**config.mk**
```make
export PLATFORM = asap7
export DESIGN_NAME = mux_rr_arbiter
export DESIGN_NICKNAME = d
export VERILOG_FILES = /design/src/rtl/mux_rr_arbiter.sv
export SDC_FILE = /design/constraint.sdc
export NUM_CORES = 1
export LEC_CHECK = 0
export ABC_AREA = 1
export BUFFER_PORTS_ARGS = -buffer_cell BUFx4_ASAP7_75t_R
export CAP_MARGIN = 20
export CORE_ASPECT_RATIO = 0.8
export CORE_MARGIN = 1.2
export CORE_UTILIZATION = 60
export CORNER = TC
export CTS_CLUSTER_SIZE = 28
export DETAILED_ROUTE_END_ITERATION = 8
export PLACE_DENSITY = 0.89
export SETUP_SLACK_MARGIN = 20.0
export SLEW_MARGIN = 20
export SYNTH_ARGS = -nofsm -noshare
export SYNTH_HDL_FRONTEND = slang
export SYNTH_SLANG_ARGS = --single-unit
```
**constraint.sdc**
```tcl
# times in ps, capacitances in fF
create_clock -name clk -period 330 [get_ports clk]
set_input_delay 66 -clock clk [delete_from_list [all_inputs] [get_ports clk]]
set_output_delay 66 -clock clk [all_outputs]
set_load 3 [all_outputs]
```
**src/rtl/mux_rr_arbiter.sv**
```systemverilog
// -----------------------------------------------------------------------------
// mux_rr_arbiter
//   Round-robin arbiter and sequencer for a shared 4:1 bit mux. Four
//   requesters compete for the mux. One owner is granted at a time, the mux
//   select lines follow the owner, and the selected data bit is registered.
//   An owner may keep the mux for at most MAX_HOLD cycles while someone else
//   is waiting. When nobody else wants the mux, the owner keeps it indefinitely.
//
// Parameters
//   MAX_HOLD  cycles an owner may keep the grant under contention (1..2**HOLD_W-1)
//   HOLD_W    width of the hold counter
//
// Ports
//   clk      in   1  clock, all state changes on the rising edge
//   rst_n    in   1  synchronous active-low reset
//   req      in   4  request vector, req[i] = requester i wants the mux
//   d        in   4  mux data inputs
//   gnt      out  4  one-hot grant, all zero when idle
//   sel      out  2  mux select = index of the current or last owner
//   busy     out  1  high while a grant is active
//   z        out  1  registered mux output
//   z_valid  out  1  z holds d[sel] sampled during a grant cycle
// -----------------------------------------------------------------------------
module mux_rr_arbiter #(
    parameter int MAX_HOLD = 4,
    parameter int HOLD_W   = 3
) (
    input  logic       clk,
    input  logic       rst_n,
    input  logic [3:0] req,
    input  logic [3:0] d,
    output logic [3:0] gnt,
    output logic [1:0] sel,
    output logic       busy,
    output logic       z,
    output logic       z_valid
);

    localparam logic [HOLD_W-1:0] HOLD_LIMIT = HOLD_W'(MAX_HOLD);
    localparam logic [HOLD_W-1:0] HOLD_ONE   = HOLD_W'(1);

    typedef enum logic {
        IDLE,
        GRANT
    } state_t;

    state_t            state;
    logic [1:0]        last_ptr;
    logic [HOLD_W-1:0] hold_cnt;

    // Result format {found, index}
    logic [2:0] pick_idle;
    logic [2:0] pick_next;

    // Round-robin search starting just after p. The loop runs from the
    // farthest candidate to the nearest so the nearest match wins. When
    // excl is set, p itself is never chosen.
    function automatic logic [2:0] rr_pick(input logic [3:0] r,
                                           input logic [1:0] p,
                                           input logic       excl);
        logic [2:0] res;
        logic [1:0] idx;
        res = 3'b000;
        for (int k = 4; k >= 1; k--) begin
            idx = p + 2'(k);
            if (r[idx] && !(excl && k == 4)) begin
                res = {1'b1, idx};
            end
        end
        return res;
    endfunction

    // pick_next excludes the current owner. Its found bit therefore means
    // "someone other than the owner is requesting". On a hand-off the owner
    // has dropped its request, so the same pick also serves that case.
    always_comb begin
        pick_idle = rr_pick(req, last_ptr, 1'b0);
        pick_next = rr_pick(req, sel, 1'b1);
    end

    // Arbitration state, grant outputs and the registered mux datapath.
    // The datapath samples the current registered busy and sel, so z
    // trails the grant by one cycle.
    always_ff @(posedge clk) begin
        if (!rst_n) begin
            state    <= IDLE;
            gnt      <= 4'b0000;
            sel      <= 2'b00;
            busy     <= 1'b0;
            z        <= 1'b0;
            z_valid  <= 1'b0;
            hold_cnt <= '0;
            last_ptr <= 2'b11;
        end else begin
            z_valid <= busy;
            z       <= busy ? d[sel] : 1'b0;

            case (state)
                IDLE: begin
                    if (pick_idle[2]) begin
                        state    <= GRANT;
                        sel      <= pick_idle[1:0];
                        gnt      <= 4'b0001 << pick_idle[1:0];
                        busy     <= 1'b1;
                        hold_cnt <= HOLD_ONE;
                    end
                end

                GRANT: begin
                    if (!req[sel]) begin
                        last_ptr <= sel;
                        if (pick_next[2]) begin
                            sel      <= pick_next[1:0];
                            gnt      <= 4'b0001 << pick_next[1:0];
                            hold_cnt <= HOLD_ONE;
                        end else begin
                            state    <= IDLE;
                            gnt      <= 4'b0000;
                            busy     <= 1'b0;
                            hold_cnt <= '0;
                        end
                    end else if (hold_cnt == HOLD_LIMIT && pick_next[2]) begin
                        last_ptr <= sel;
                        sel      <= pick_next[1:0];
                        gnt      <= 4'b0001 << pick_next[1:0];
                        hold_cnt <= HOLD_ONE;
                    end else if (hold_cnt != HOLD_LIMIT) begin
                        hold_cnt <= hold_cnt + HOLD_ONE;
                    end
                end

                default: state <= IDLE;
            endcase
        end
    end

endmodule

```
==> run_results.csv, run 1 <==
group,metric,value,unit
sta,fmax,3263,MHz
global_route,grt_overflow,0,
worst_setup_path,critPathCaptureType,"flop",
cts,cts_buffer_depth,2,
die,dieArea,77.80,um2
placement,place.gp.congestion,0.5081,
sta,worst_pin_slew,69.05,ps
synthesis,synth.top_cells.by_count,"33 x NAND2x1, 31 x INVx1, 31 x NOR2x1, 23 x OAI21x1, 20 x AOI21x1",
routing,vias,1844,
cts,cts_tree,"done",
hold_path,hold_class,"in2reg",
worst_setup_path,worstSetupStartpointType,"flop",
routing,drt_iter0_markers,23,
cts,root_buffer,"BUFx2",
worst_setup_path,timing.rr.end,"sel[1]$_SDFFE_PN0P_",
final_layout,nNetsFinal,272,
synthesis,yosysMostFrequentCell,"NAND2x1",
routing,vias_per_cell,6.126,
final_layout,diodes,0,
worst_setup_path,path_class,"reg2reg",
pwr,seq_power_share,17.4,%
synthesis,ys_ff_latch,15,
die,design.portCount,19,
sta,finalSetupTns,0,ps
die,core,38.20,um2
worst_setup_path,critPathMaxFanout,6,
routing,wl,436,um
sta,finalHoldViolCount,0,
cts,htree_levels,1,
routing,drc,0,
worst_setup_path,required,365,ps
worst_setup_path,r2r_setup_slack,24,ps
synthesis,yosysTopAreaCell,"DFFHQNx1",
sta,min_period,306.5,ps
worst_setup_path,rr_startpoint,"sel[0]$_SDFFE_PN0P_",
cts,cts_made_buffers,3,
synthesis,syn_area,24.66,um2
placement,hpwlAfterDp,329.2,um
worst_setup_path,crit_start,"sel[0]$_SDFFE_PN0P_",
outcome,status,"finished, final reports clean",
sta,setup_ws,23.53,ps
synthesis,yosys_warnings,1,
placement,port_buffers,18,
final_layout,area_growth,19.04,%
sta,drv_slew,0,
synthesis,yosysTopAreaCellShare,17.74,%
sta,fin_skew,3.985,ps
placement,place_ws,-2.931,ps
sta,setup_viol,0,
die,die_w,9.566,um
synthesis,syn_area_per_cell,0.1101,um2
synthesis,synth_nets,234,
synthesis,synth_cells,224,
synthesis,ys_seq_area_share,17.74,%
cts,clk_latency,46,ps
sta,finalCritPeriodShare,92.87,%
pwr,p_per_area,21010,nW/um2
synthesis,synth_area_leaders,"DFFHQNx1 18%, NAND2x1 12%, NOR2x1 11%",
routing,wire_per_inst,1.449,um
cts,postCtsHoldBufs,0,
sta,rsz0062_at_grt,"yes",
sta,relSlewSlack,78.42,%
pwr,clkPwrFrac,6.7,%
synthesis,synthDistinctLibCells,25,
synthesis,synthArstFlopShare,0,%
job,maxCapViolations,0,
routing,ant_nets,0,
die,start_util,64.54,%
pwr,internal-power,0.0002958,W
worst_setup_path,arrival,341,ps
cts,path_clk_slew,31,ps
pwr,p_leak,24.66,nW
final_layout,drive_above_1_share,35.25,%
pwr,p_switching,0.0003208,W
worst_setup_path,critPathCapture,"sel[1]$_SDFFE_PN0P_",
global_route,grt_first_pass_wirelength,723,um
pwr,comb_power_share,75.9,%
global_route,grt_max_degree,11,
synthesis,synthFlopType,"DFFHQNx1",
routing,dr.pass1.iters,2,
pwr,ir_drop,6.872,mV
worst_setup_path,reg2reg_depth,10,
cts,clock_sinks,15,
pwr,swShare,52.03,%
global_route,grt_util_all_layers,6.993,%
global_route,grt_pass1_vias,1660,
die,rows,20,
die,die_y,8.133,um
## kinds of logic (layout without fill, tap and decap cells)
| group | after synthesis | count (layout) | synth area share, % |
|---|---|---|---|
| xor+xnor | 4 | 4 | 2.602 |
| simple gates | 103 | 103 | 42.28 |
| buf+inv | 44 | 81 | 11.30 |
| flops | 15 | 15 | 17.74 |
| compound gates | 58 | 58 | 26.08 |
## how the worst min path moves through the flow
stage | startpoint | end | cells past startpoint
6_report | rst_n | last_ptr[0]$_SDFFE_PN1P_ | 2
3_5_place_dp | busy$_SDFFE_PN0P_ | z_valid$_SDFF_PN0_ | 1
3_3_place_gp | busy$_SDFFE_PN0P_ | z_valid$_SDFF_PN0_ | 1
5_1_grt | rst_n | last_ptr[0]$_SDFFE_PN1P_ | 2
4_1_cts | rst_n | last_ptr[0]$_SDFFE_PN1P_ | 2
2_1_floorplan | busy$_SDFFE_PN0P_ | z_valid$_SDFF_PN0_ | 1
## metrics by stage
stage | std cells | area, um2 | utilization (%) | hold slack (ps) | power, W
2_1_floorplan | 224 | 24.65 | - | 59.00 | 0.0004913
3_3_place_gp | 284 | 27.48 | 71.95 | 62.39 | 0.0005369
3_5_place_dp | 284 | 27.48 | 71.95 | 63.71 | 0.0005415
4_1_cts | 294 | 28.46 | 74.50 | 44.64 | 0.0005944
5_1_grt | 301 | 29.35 | 76.83 | 43.00 | 0.0006444
6_report | 301 | 29.35 | 76.83 | 43.26 | 0.0006166
## sequential cells by signal (all words and copies together), names as in the netlist
signal,flops
z,1
state,1
z_valid,1
hold_cnt,3
last_ptr,2
sel,2
gnt,4
busy,1
## routing by layer
layer | GRT usage (%) | routed length (um)
M7 | 0 | 0
M6 | 0 | 0
M5 | 1.363 | 6
M4 | 2.036 | 35
M3 | 13.74 | 218
M2 | 16.67 | 176
## placed cells by master (no fill, tap or decap)
master / count
NOR2x2: 4
BUFx4: 18
INVx1: 30
AO21x1: 9
DFFHQNx2: 3
BUFx3: 20
BUFx10: 1
NAND2x1: 29
AOI21x1: 20
INVx4: 2
AND2x2: 11
XOR2x2: 3
OAI21x1: 23
NOR3x1: 2
DFFHQNx1: 12
AND3x1: 3
BUFx2: 3
OR3x1: 3
NAND3x1: 7
NAND2x2: 13
AO21x2: 1
OA211x2: 1
INVx5: 1
OA21x2: 4
INVx2: 5
XNOR2x2: 1
BUFx6f: 1
NOR2x1: 31
## power by group through the flow
stage / clock network [W] / logic, W / registers, W
2_1_floorplan: 0 / 0.000392 / 0.0000996
3_3_place_gp: 0 / 0.000428 / 0.000109
3_5_place_dp: 0 / 0.000433 / 0.000109
4_1_cts: 0.0000414 / 0.000447 / 0.000106
5_1_grt: 0.0000432 / 0.000492 / 0.000109
6_report: 0.0000414 / 0.000468 / 0.000108
## worst max-delay path: stages (launching register included)
cell	delay [ps]
DFFHQNx2	76
BUFx6f	28
NAND2x1	14
NAND2x2	22
NOR2x2	20
NAND2x2	29
NOR2x2	29
INVx4	13
OAI21x1	18
AO21x2	32
NOR2x2	10
## repair_timing
| action | CTS | global route |
|---|---|---|
| pin swaps | 3 | 7 |
| hold endpoints to repair | 0 | 0 |
| gates cloned | 0 | 0 |
| setup buffers | 6 | 7 |
| resized for setup | 2 | 7 |
| setup endpoints to repair | 11 | 9 |
## cell type report
class	instances	area (um2)
inverters	38	1.881
well taps	40	1.166
fillers	171	8.850
repair buffers	39	3.732
flip-flops and latches	15	4.418
multi-input cells	165	17.73
clock buffers	4	0.4228
(Power assumes the default switching activity.)
==> run 2, diff against run 1 <==
--- a/config.mk
+++ b/config.mk
@@ -10,11 +10,11 @@
 export CAP_MARGIN = 20
 export CORE_ASPECT_RATIO = 0.8
 export CORE_MARGIN = 1.2
-export CORE_UTILIZATION = 60
+export CORE_UTILIZATION = 54
 export CORNER = TC
 export CTS_CLUSTER_SIZE = 28
 export DETAILED_ROUTE_END_ITERATION = 8
-export PLACE_DENSITY = 0.89
+export PLACE_DENSITY = 0.85
 export SETUP_SLACK_MARGIN = 20.0
 export SLEW_MARGIN = 20
 export SYNTH_ARGS = -nofsm -noshare
==> constraint.sdc (replaced) <==
# times in ps, capacitances in fF
create_clock -name clk -period 279 [get_ports clk]
set_input_delay 55.8 -clock clk [delete_from_list [all_inputs] [get_ports clk]]
set_output_delay 55.8 -clock clk [all_outputs]
set_load 3 [all_outputs]
==> run 2 against run 1 <==
The flow now finishes with violations (setup timing). Design area increased by 6.2%. Global-route usage shrank 0.21 points. Sequential share of layout area is 0.97 points lower. Worst hold slack lost 4.6 ps. Sequential cell count unchanged. Clock-buffer cell count unchanged. Critical path depth up 1. Non-clock buffer count is 14 higher. Clock power decreased by 12%. Power grew 23%. Register-to-register slack worse by 42 ps. Worst setup slack got worse by 42 ps. Critical endpoint is now sel[0]$_SDFFE_PN0P_.
==> run_results.csv, run 2 (synthesized netlist as in run 1, its figures left out) <==
group,metric,value,unit
outcome,status,"complete, but fails checks",
outcome,violations,"setup timing",
sta,hold_slack,38.61,ps
sta,setup_viol,12,
final_layout,largest_register_ffs,4,
global_route,grt_pass1_vias,1691,
worst_setup_path,cpPeakStageDelay,79,ps
final_layout,diodes,0,
hold_path,hold_class,"in2reg",
cts,htree_levels,1,
die,start_util,57.93,%
final_layout,area_growth,26.43,%
final_layout,layout_common_cells,"30 x INVx1, 29 x NOR2x1, 28 x BUFx3",
cts,cts_made_buffers,3,
worst_setup_path,critical_path.cell_chain,"INVx4 -> NAND2x2 -> NAND2x2 -> NOR2x2 -> NAND2x2 -> NOR2x2 -> INVx4 -> OAI21x1 -> BUFx3 -> AOI21x1 -> AOI21x1",
global_route,grt_first_pass_wirelength,749,um
worst_setup_path,cp_top_family,"simple AND/OR/NAND/NOR gates",
die,dieArea,84.04,um2
pwr,ir_drop,8.619,mV
cts,postCtsHoldBufs,0,
global_route,grt_overflow,0,
worst_setup_path,crit_path_frequent_cell,"NAND2x2",
routing,drc,0,
die,design.portCount,19,
placement,dp_cells,308,
worst_setup_path,critPathBufInv,3,
final_layout,top_register,"gnt",
cts,path_clk_slew,29,ps
die,die_w,9.954,um
final_layout,nNetsFinal,286,
worst_setup_path,critPathCaptureType,"flop",
worst_setup_path,required,323,ps
placement,hpwlAfterDp,367.5,um
sta,finalSetupTns,-157.3,ps
sta,relSlewSlack,79.20,%
sta,rsz0062_at_grt,"yes",
sta,fmax,3366,MHz
global_route,grt_util_all_layers,6.781,%
sta,finalHoldViolCount,0,
routing,wire_per_inst,1.344,um
routing,ant_nets,0,
sta,setup_ws,-18.06,ps
cts,clk_latency,44,ps
cts,cts_tree,"done",
cts,root_buffer,"BUFx2",
placement,place.gp.congestion,0.5035,
routing,vias_per_cell,5.820,
worst_setup_path,slowest_stage,"DFFHQNx2",
sta,worst_pin_slew,66.56,ps
worst_setup_path,arrival,341,ps
die,die_y,8.443,um
global_route,grt_max_degree,14,
routing,vias,1845,
final_layout,final_cells,317,
pwr,p_per_area,24410,nW/um2
pwr,total_power,0.0007610,W
worst_setup_path,path_class,"reg2reg",
worst_setup_path,worstSetupStartpointType,"flop",
cts,cts_buffer_depth,2,
routing,drt_iter0_markers,20,
sta,min_period,297.1,ps
final_layout,fin_util,73.24,%
cts,clock_sinks,15,
sta,fin_skew,3.695,ps
die,core,42.56,um2
die,rows,21,
final_layout,drive_above_1_share,39.64,%
final_layout,final_common_cell,"INVx1",
worst_setup_path,critPathMaxFanout,6,
placement,port_buffers,18,
routing,dr.pass1.iters,2,
final_layout,top_regs,"gnt x4, hold_cnt x3",
job,maxCapViolations,0,
sta,drv_slew,0,
pwr,p_leak,27.01,nW
routing,wl,426,um
sta,finalCritPeriodShare,106.5,%
==> run 2: final cells by class <==
type / count / area (um2)
multi-input cells: 165 / 18.09
repair buffers: 53 / 5.307
inverters: 38 / 1.866
flip-flops and latches: 15 / 4.389
fillers: 213 / 11.39
well taps: 42 / 1.225
clock buffers: 4 / 0.2916
==> run 2: final timing paths <==
check,slack (ps),from,cells past startpoint,to
max,-18,sel[0]$_SDFFE_PN0P_,11,sel[0]$_SDFFE_PN0P_
min,39,rst_n,2,last_ptr[1]$_SDFFE_PN1P_
max reg2reg,-18,sel[0]$_SDFFE_PN0P_,11,sel[0]$_SDFFE_PN0P_
min reg2reg,62,busy$_SDFFE_PN0P_,1,z_valid$_SDFF_PN0_
==> run 2: timing repair <==
item,CTS,global route
setup buffers,2,3
endpoints found under the setup margin,13,14
pin swaps,5,3
gates resized for setup,12,2
==> run 2: layer usage <==
metal | wire (um) | global-route usage, % | part of all wire [%]
M5 | 6 | 0.9444 | 1.4
M2 | 182 | 16.60 | 43
M4 | 31 | 1.787 | 7.3
M3 | 204 | 13.33 | 48
M6 | 0 | 0 | 0
M7 | 0 | 0 | 0
==> run 2: metrics by stage <==
step	setup slack [ps]	area, um2
after global routing	-32.45	31.17
after global placement	-16.09	29.60
after detailed placement	-22.08	29.60
after CTS	-19.22	30.73
after floorplan	-24.33	24.73
final	-18.06	31.17
==> run 2: power breakdown <==
part / total, W / internal [W] / switching (W)
combinational: 0.000604 / 0.000261 / 0.000343
clock: 0.0000363 / 0.0000146 / 0.0000216
sequential: 0.000121 / 0.0000989 / 0.0000221
total: 0.000761 / 0.000374 / 0.000387
==> run 3, diff against run 2 <==
--- a/config.mk
+++ b/config.mk
@@ -15,7 +15,6 @@
 export CTS_CLUSTER_SIZE = 28
 export DETAILED_ROUTE_END_ITERATION = 8
 export PLACE_DENSITY = 0.85
-export SETUP_SLACK_MARGIN = 20.0
 export SLEW_MARGIN = 20
 export SYNTH_ARGS = -nofsm -noshare
 export SYNTH_HDL_FRONTEND = slang
==> run 3 against run 2 <==
The run still ends with setup timing unresolved. Non-clock buffer count increased by 5. Routed wire length up 14%. Sequential cell count unchanged. Global-route usage rose by 0.93 points. Critical path type unchanged. Highest routed layer unchanged.
==> run_results.csv, run 3 (synthesized netlist as in run 1, its figures left out) <==
group,metric,value,unit
die,start_util,57.93,%
global_route,grt_overflow,0,
pwr,p_per_area,24760,nW/um2
sta,setup_ws,-29.21,ps
die,die_w,9.954,um
sta,setup_viol,13,
routing,vias_per_cell,6.016,
global_route,grt_first_pass_wirelength,825,um
outcome,violations,"setup timing",
routing,dr.pass1.iters,2,
cts,path_clk_slew,31,ps
worst_setup_path,arrival,340,ps
global_route,grt_max_degree,14,
sta,min_period,308.2,ps
global_route,grt_util_all_layers,7.709,%
routing,wl,487,um
cts,postCtsHoldBufs,0,
sta,rsz0062_at_grt,"yes",
die,core,42.56,um2
final_layout,area_growth,27.97,%
sta,hold_slack,36.18,ps
final_layout,top_register,"gnt",
cts,clock_sinks,15,
pwr,p_leak,27.79,nW
cts,clk_latency,45,ps
worst_setup_path,required,311,ps
sta,worst_pin_slew,71.15,ps
outcome,status,"complete, but fails checks",
die,rows,21,
sta,fmax,3244,MHz
pwr,ir_drop,8.697,mV
hold_path,hold_class,"in2reg",
cts,cts_buffer_depth,2,
final_layout,diodes,0,
placement,dp_cells,309,
sta,relSlewSlack,77.77,%
worst_setup_path,critPathCaptureType,"flop",
final_layout,final_cells,322,
cts,root_buffer,"BUFx2",
placement,hpwlAfterDp,374.7,um
final_layout,drive_above_1_share,39.29,%
routing,wire_per_inst,1.512,um
final_layout,top_regs,"gnt x4, hold_cnt x3",
placement,port_buffers,18,
cts,cts_made_buffers,3,
die,dieArea,84.04,um2
routing,drt_iter0_markers,22,
final_layout,layout_common_cells,"31 x NAND2x1, 30 x INVx1, 30 x BUFx3",
routing,ant_nets,0,
routing,drc,0,
final_layout,final_common_cell,"NAND2x1",
sta,finalHoldViolCount,0,
cts,htree_levels,1,
placement,place.gp.congestion,0.5254,
final_layout,nNetsFinal,291,
die,die_y,8.443,um
sta,fin_skew,3.450,ps
worst_setup_path,path_class,"reg2reg",
sta,drv_slew,0,
final_layout,fin_util,74.13,%
cts,cts_tree,"done",
sta,finalCritPeriodShare,110.5,%
job,maxCapViolations,0,
worst_setup_path,critPathMaxFanout,5,
placement,place_ws,-29.26,ps
routing,vias,1937,
die,design.portCount,19,
global_route,grt_pass1_vias,1857,
final_layout,largest_register_ffs,4,
worst_setup_path,worstSetupStartpointType,"flop",
final_layout,fillCellCount,210,
run 3: cell count changes in the layout (fill, tap and decap cells not counted):
cell,previous run,this run
NAND2x1,27,31
NAND2x2,15,11
BUFx6f,7,10
BUFx3,28,30
run 3: layer usage:
layer | global-route usage (%) | vias to the layer above | wire [um]
M1 | - | 812 | -
M2 | 17.32 | 1026 | 187
M3 | 16.11 | 89 | 244
M4 | 1.787 | 10 | 42
M5 | 1.941 | 0 | 12
M6 | 0 | 0 | 0
M7 | 0 | - | 0
run 3: area by class of cell:
cell class	count	area [um2]	area share, %
multi-input combinational	165	17.86	56.61
timing repair buffer	58	5.919	18.76
sequential	15	4.389	13.91
inverter	38	1.866	5.915
tap	42	1.225	3.882
clock buffer	4	0.2916	0.9242
run 3: critical path, stage by stage (launching register included):
cell and delay (ps):
DFFHQNx2 83, INVx4 21, BUFx6f 21, NAND2x2 9, NAND2x2 16, NOR2x2 18
NAND2x2 25, NOR2x2 27, BUFx3 26, OR3x1 33, AOI21x1 12
run 3: repair_timing:
action | 4_1_cts | 5_1_grt
setup buffers | 6 | 3
gates resized for setup | 8 | 2
pin swaps | 6 | 2
endpoints found under the setup margin | 12 | 12
run 3: worst paths after layout:
path                       startpoint                       end  slack [ps]  cells past startpoint
hold / removal                  rst_n  last_ptr[1]$_SDFFE_PN1P_          36                      2
hold reg to reg     busy$_SDFFE_PN0P_        z_valid$_SDFF_PN0_          63                      1
setup / recovery  sel[0]$_SDFFE_PN0P_  hold_cnt[0]$_SDFFE_PN0P_         -29                     10
setup reg to reg  sel[0]$_SDFFE_PN0P_  hold_cnt[0]$_SDFFE_PN0P_         -29                     10
run 3: metrics by stage:
stage / setup TNS (ps) / cell area (um2) / power, W
5_1_grt: -366.7 / 31.55 / 0.0008148
2_1_floorplan: -95.43 / 24.73 / 0.0005844
6_report: -247.4 / 31.55 / 0.0007811
3_5_place_dp: -279.7 / 29.74 / 0.0007011
4_1_cts: -187.9 / 31.14 / 0.0007641
3_3_place_gp: -214.5 / 29.74 / 0.0006921
run 3: report_power, final:
part	internal, W	switching [W]	leakage, nW	total, W
clock network	0.0000146	0.0000229	0.273	0.0000375
logic	0.000271	0.000351	24.1	0.000622
registers	0.0000989	0.0000225	3.43	0.000121
total	0.000385	0.000396	27.8	0.000781
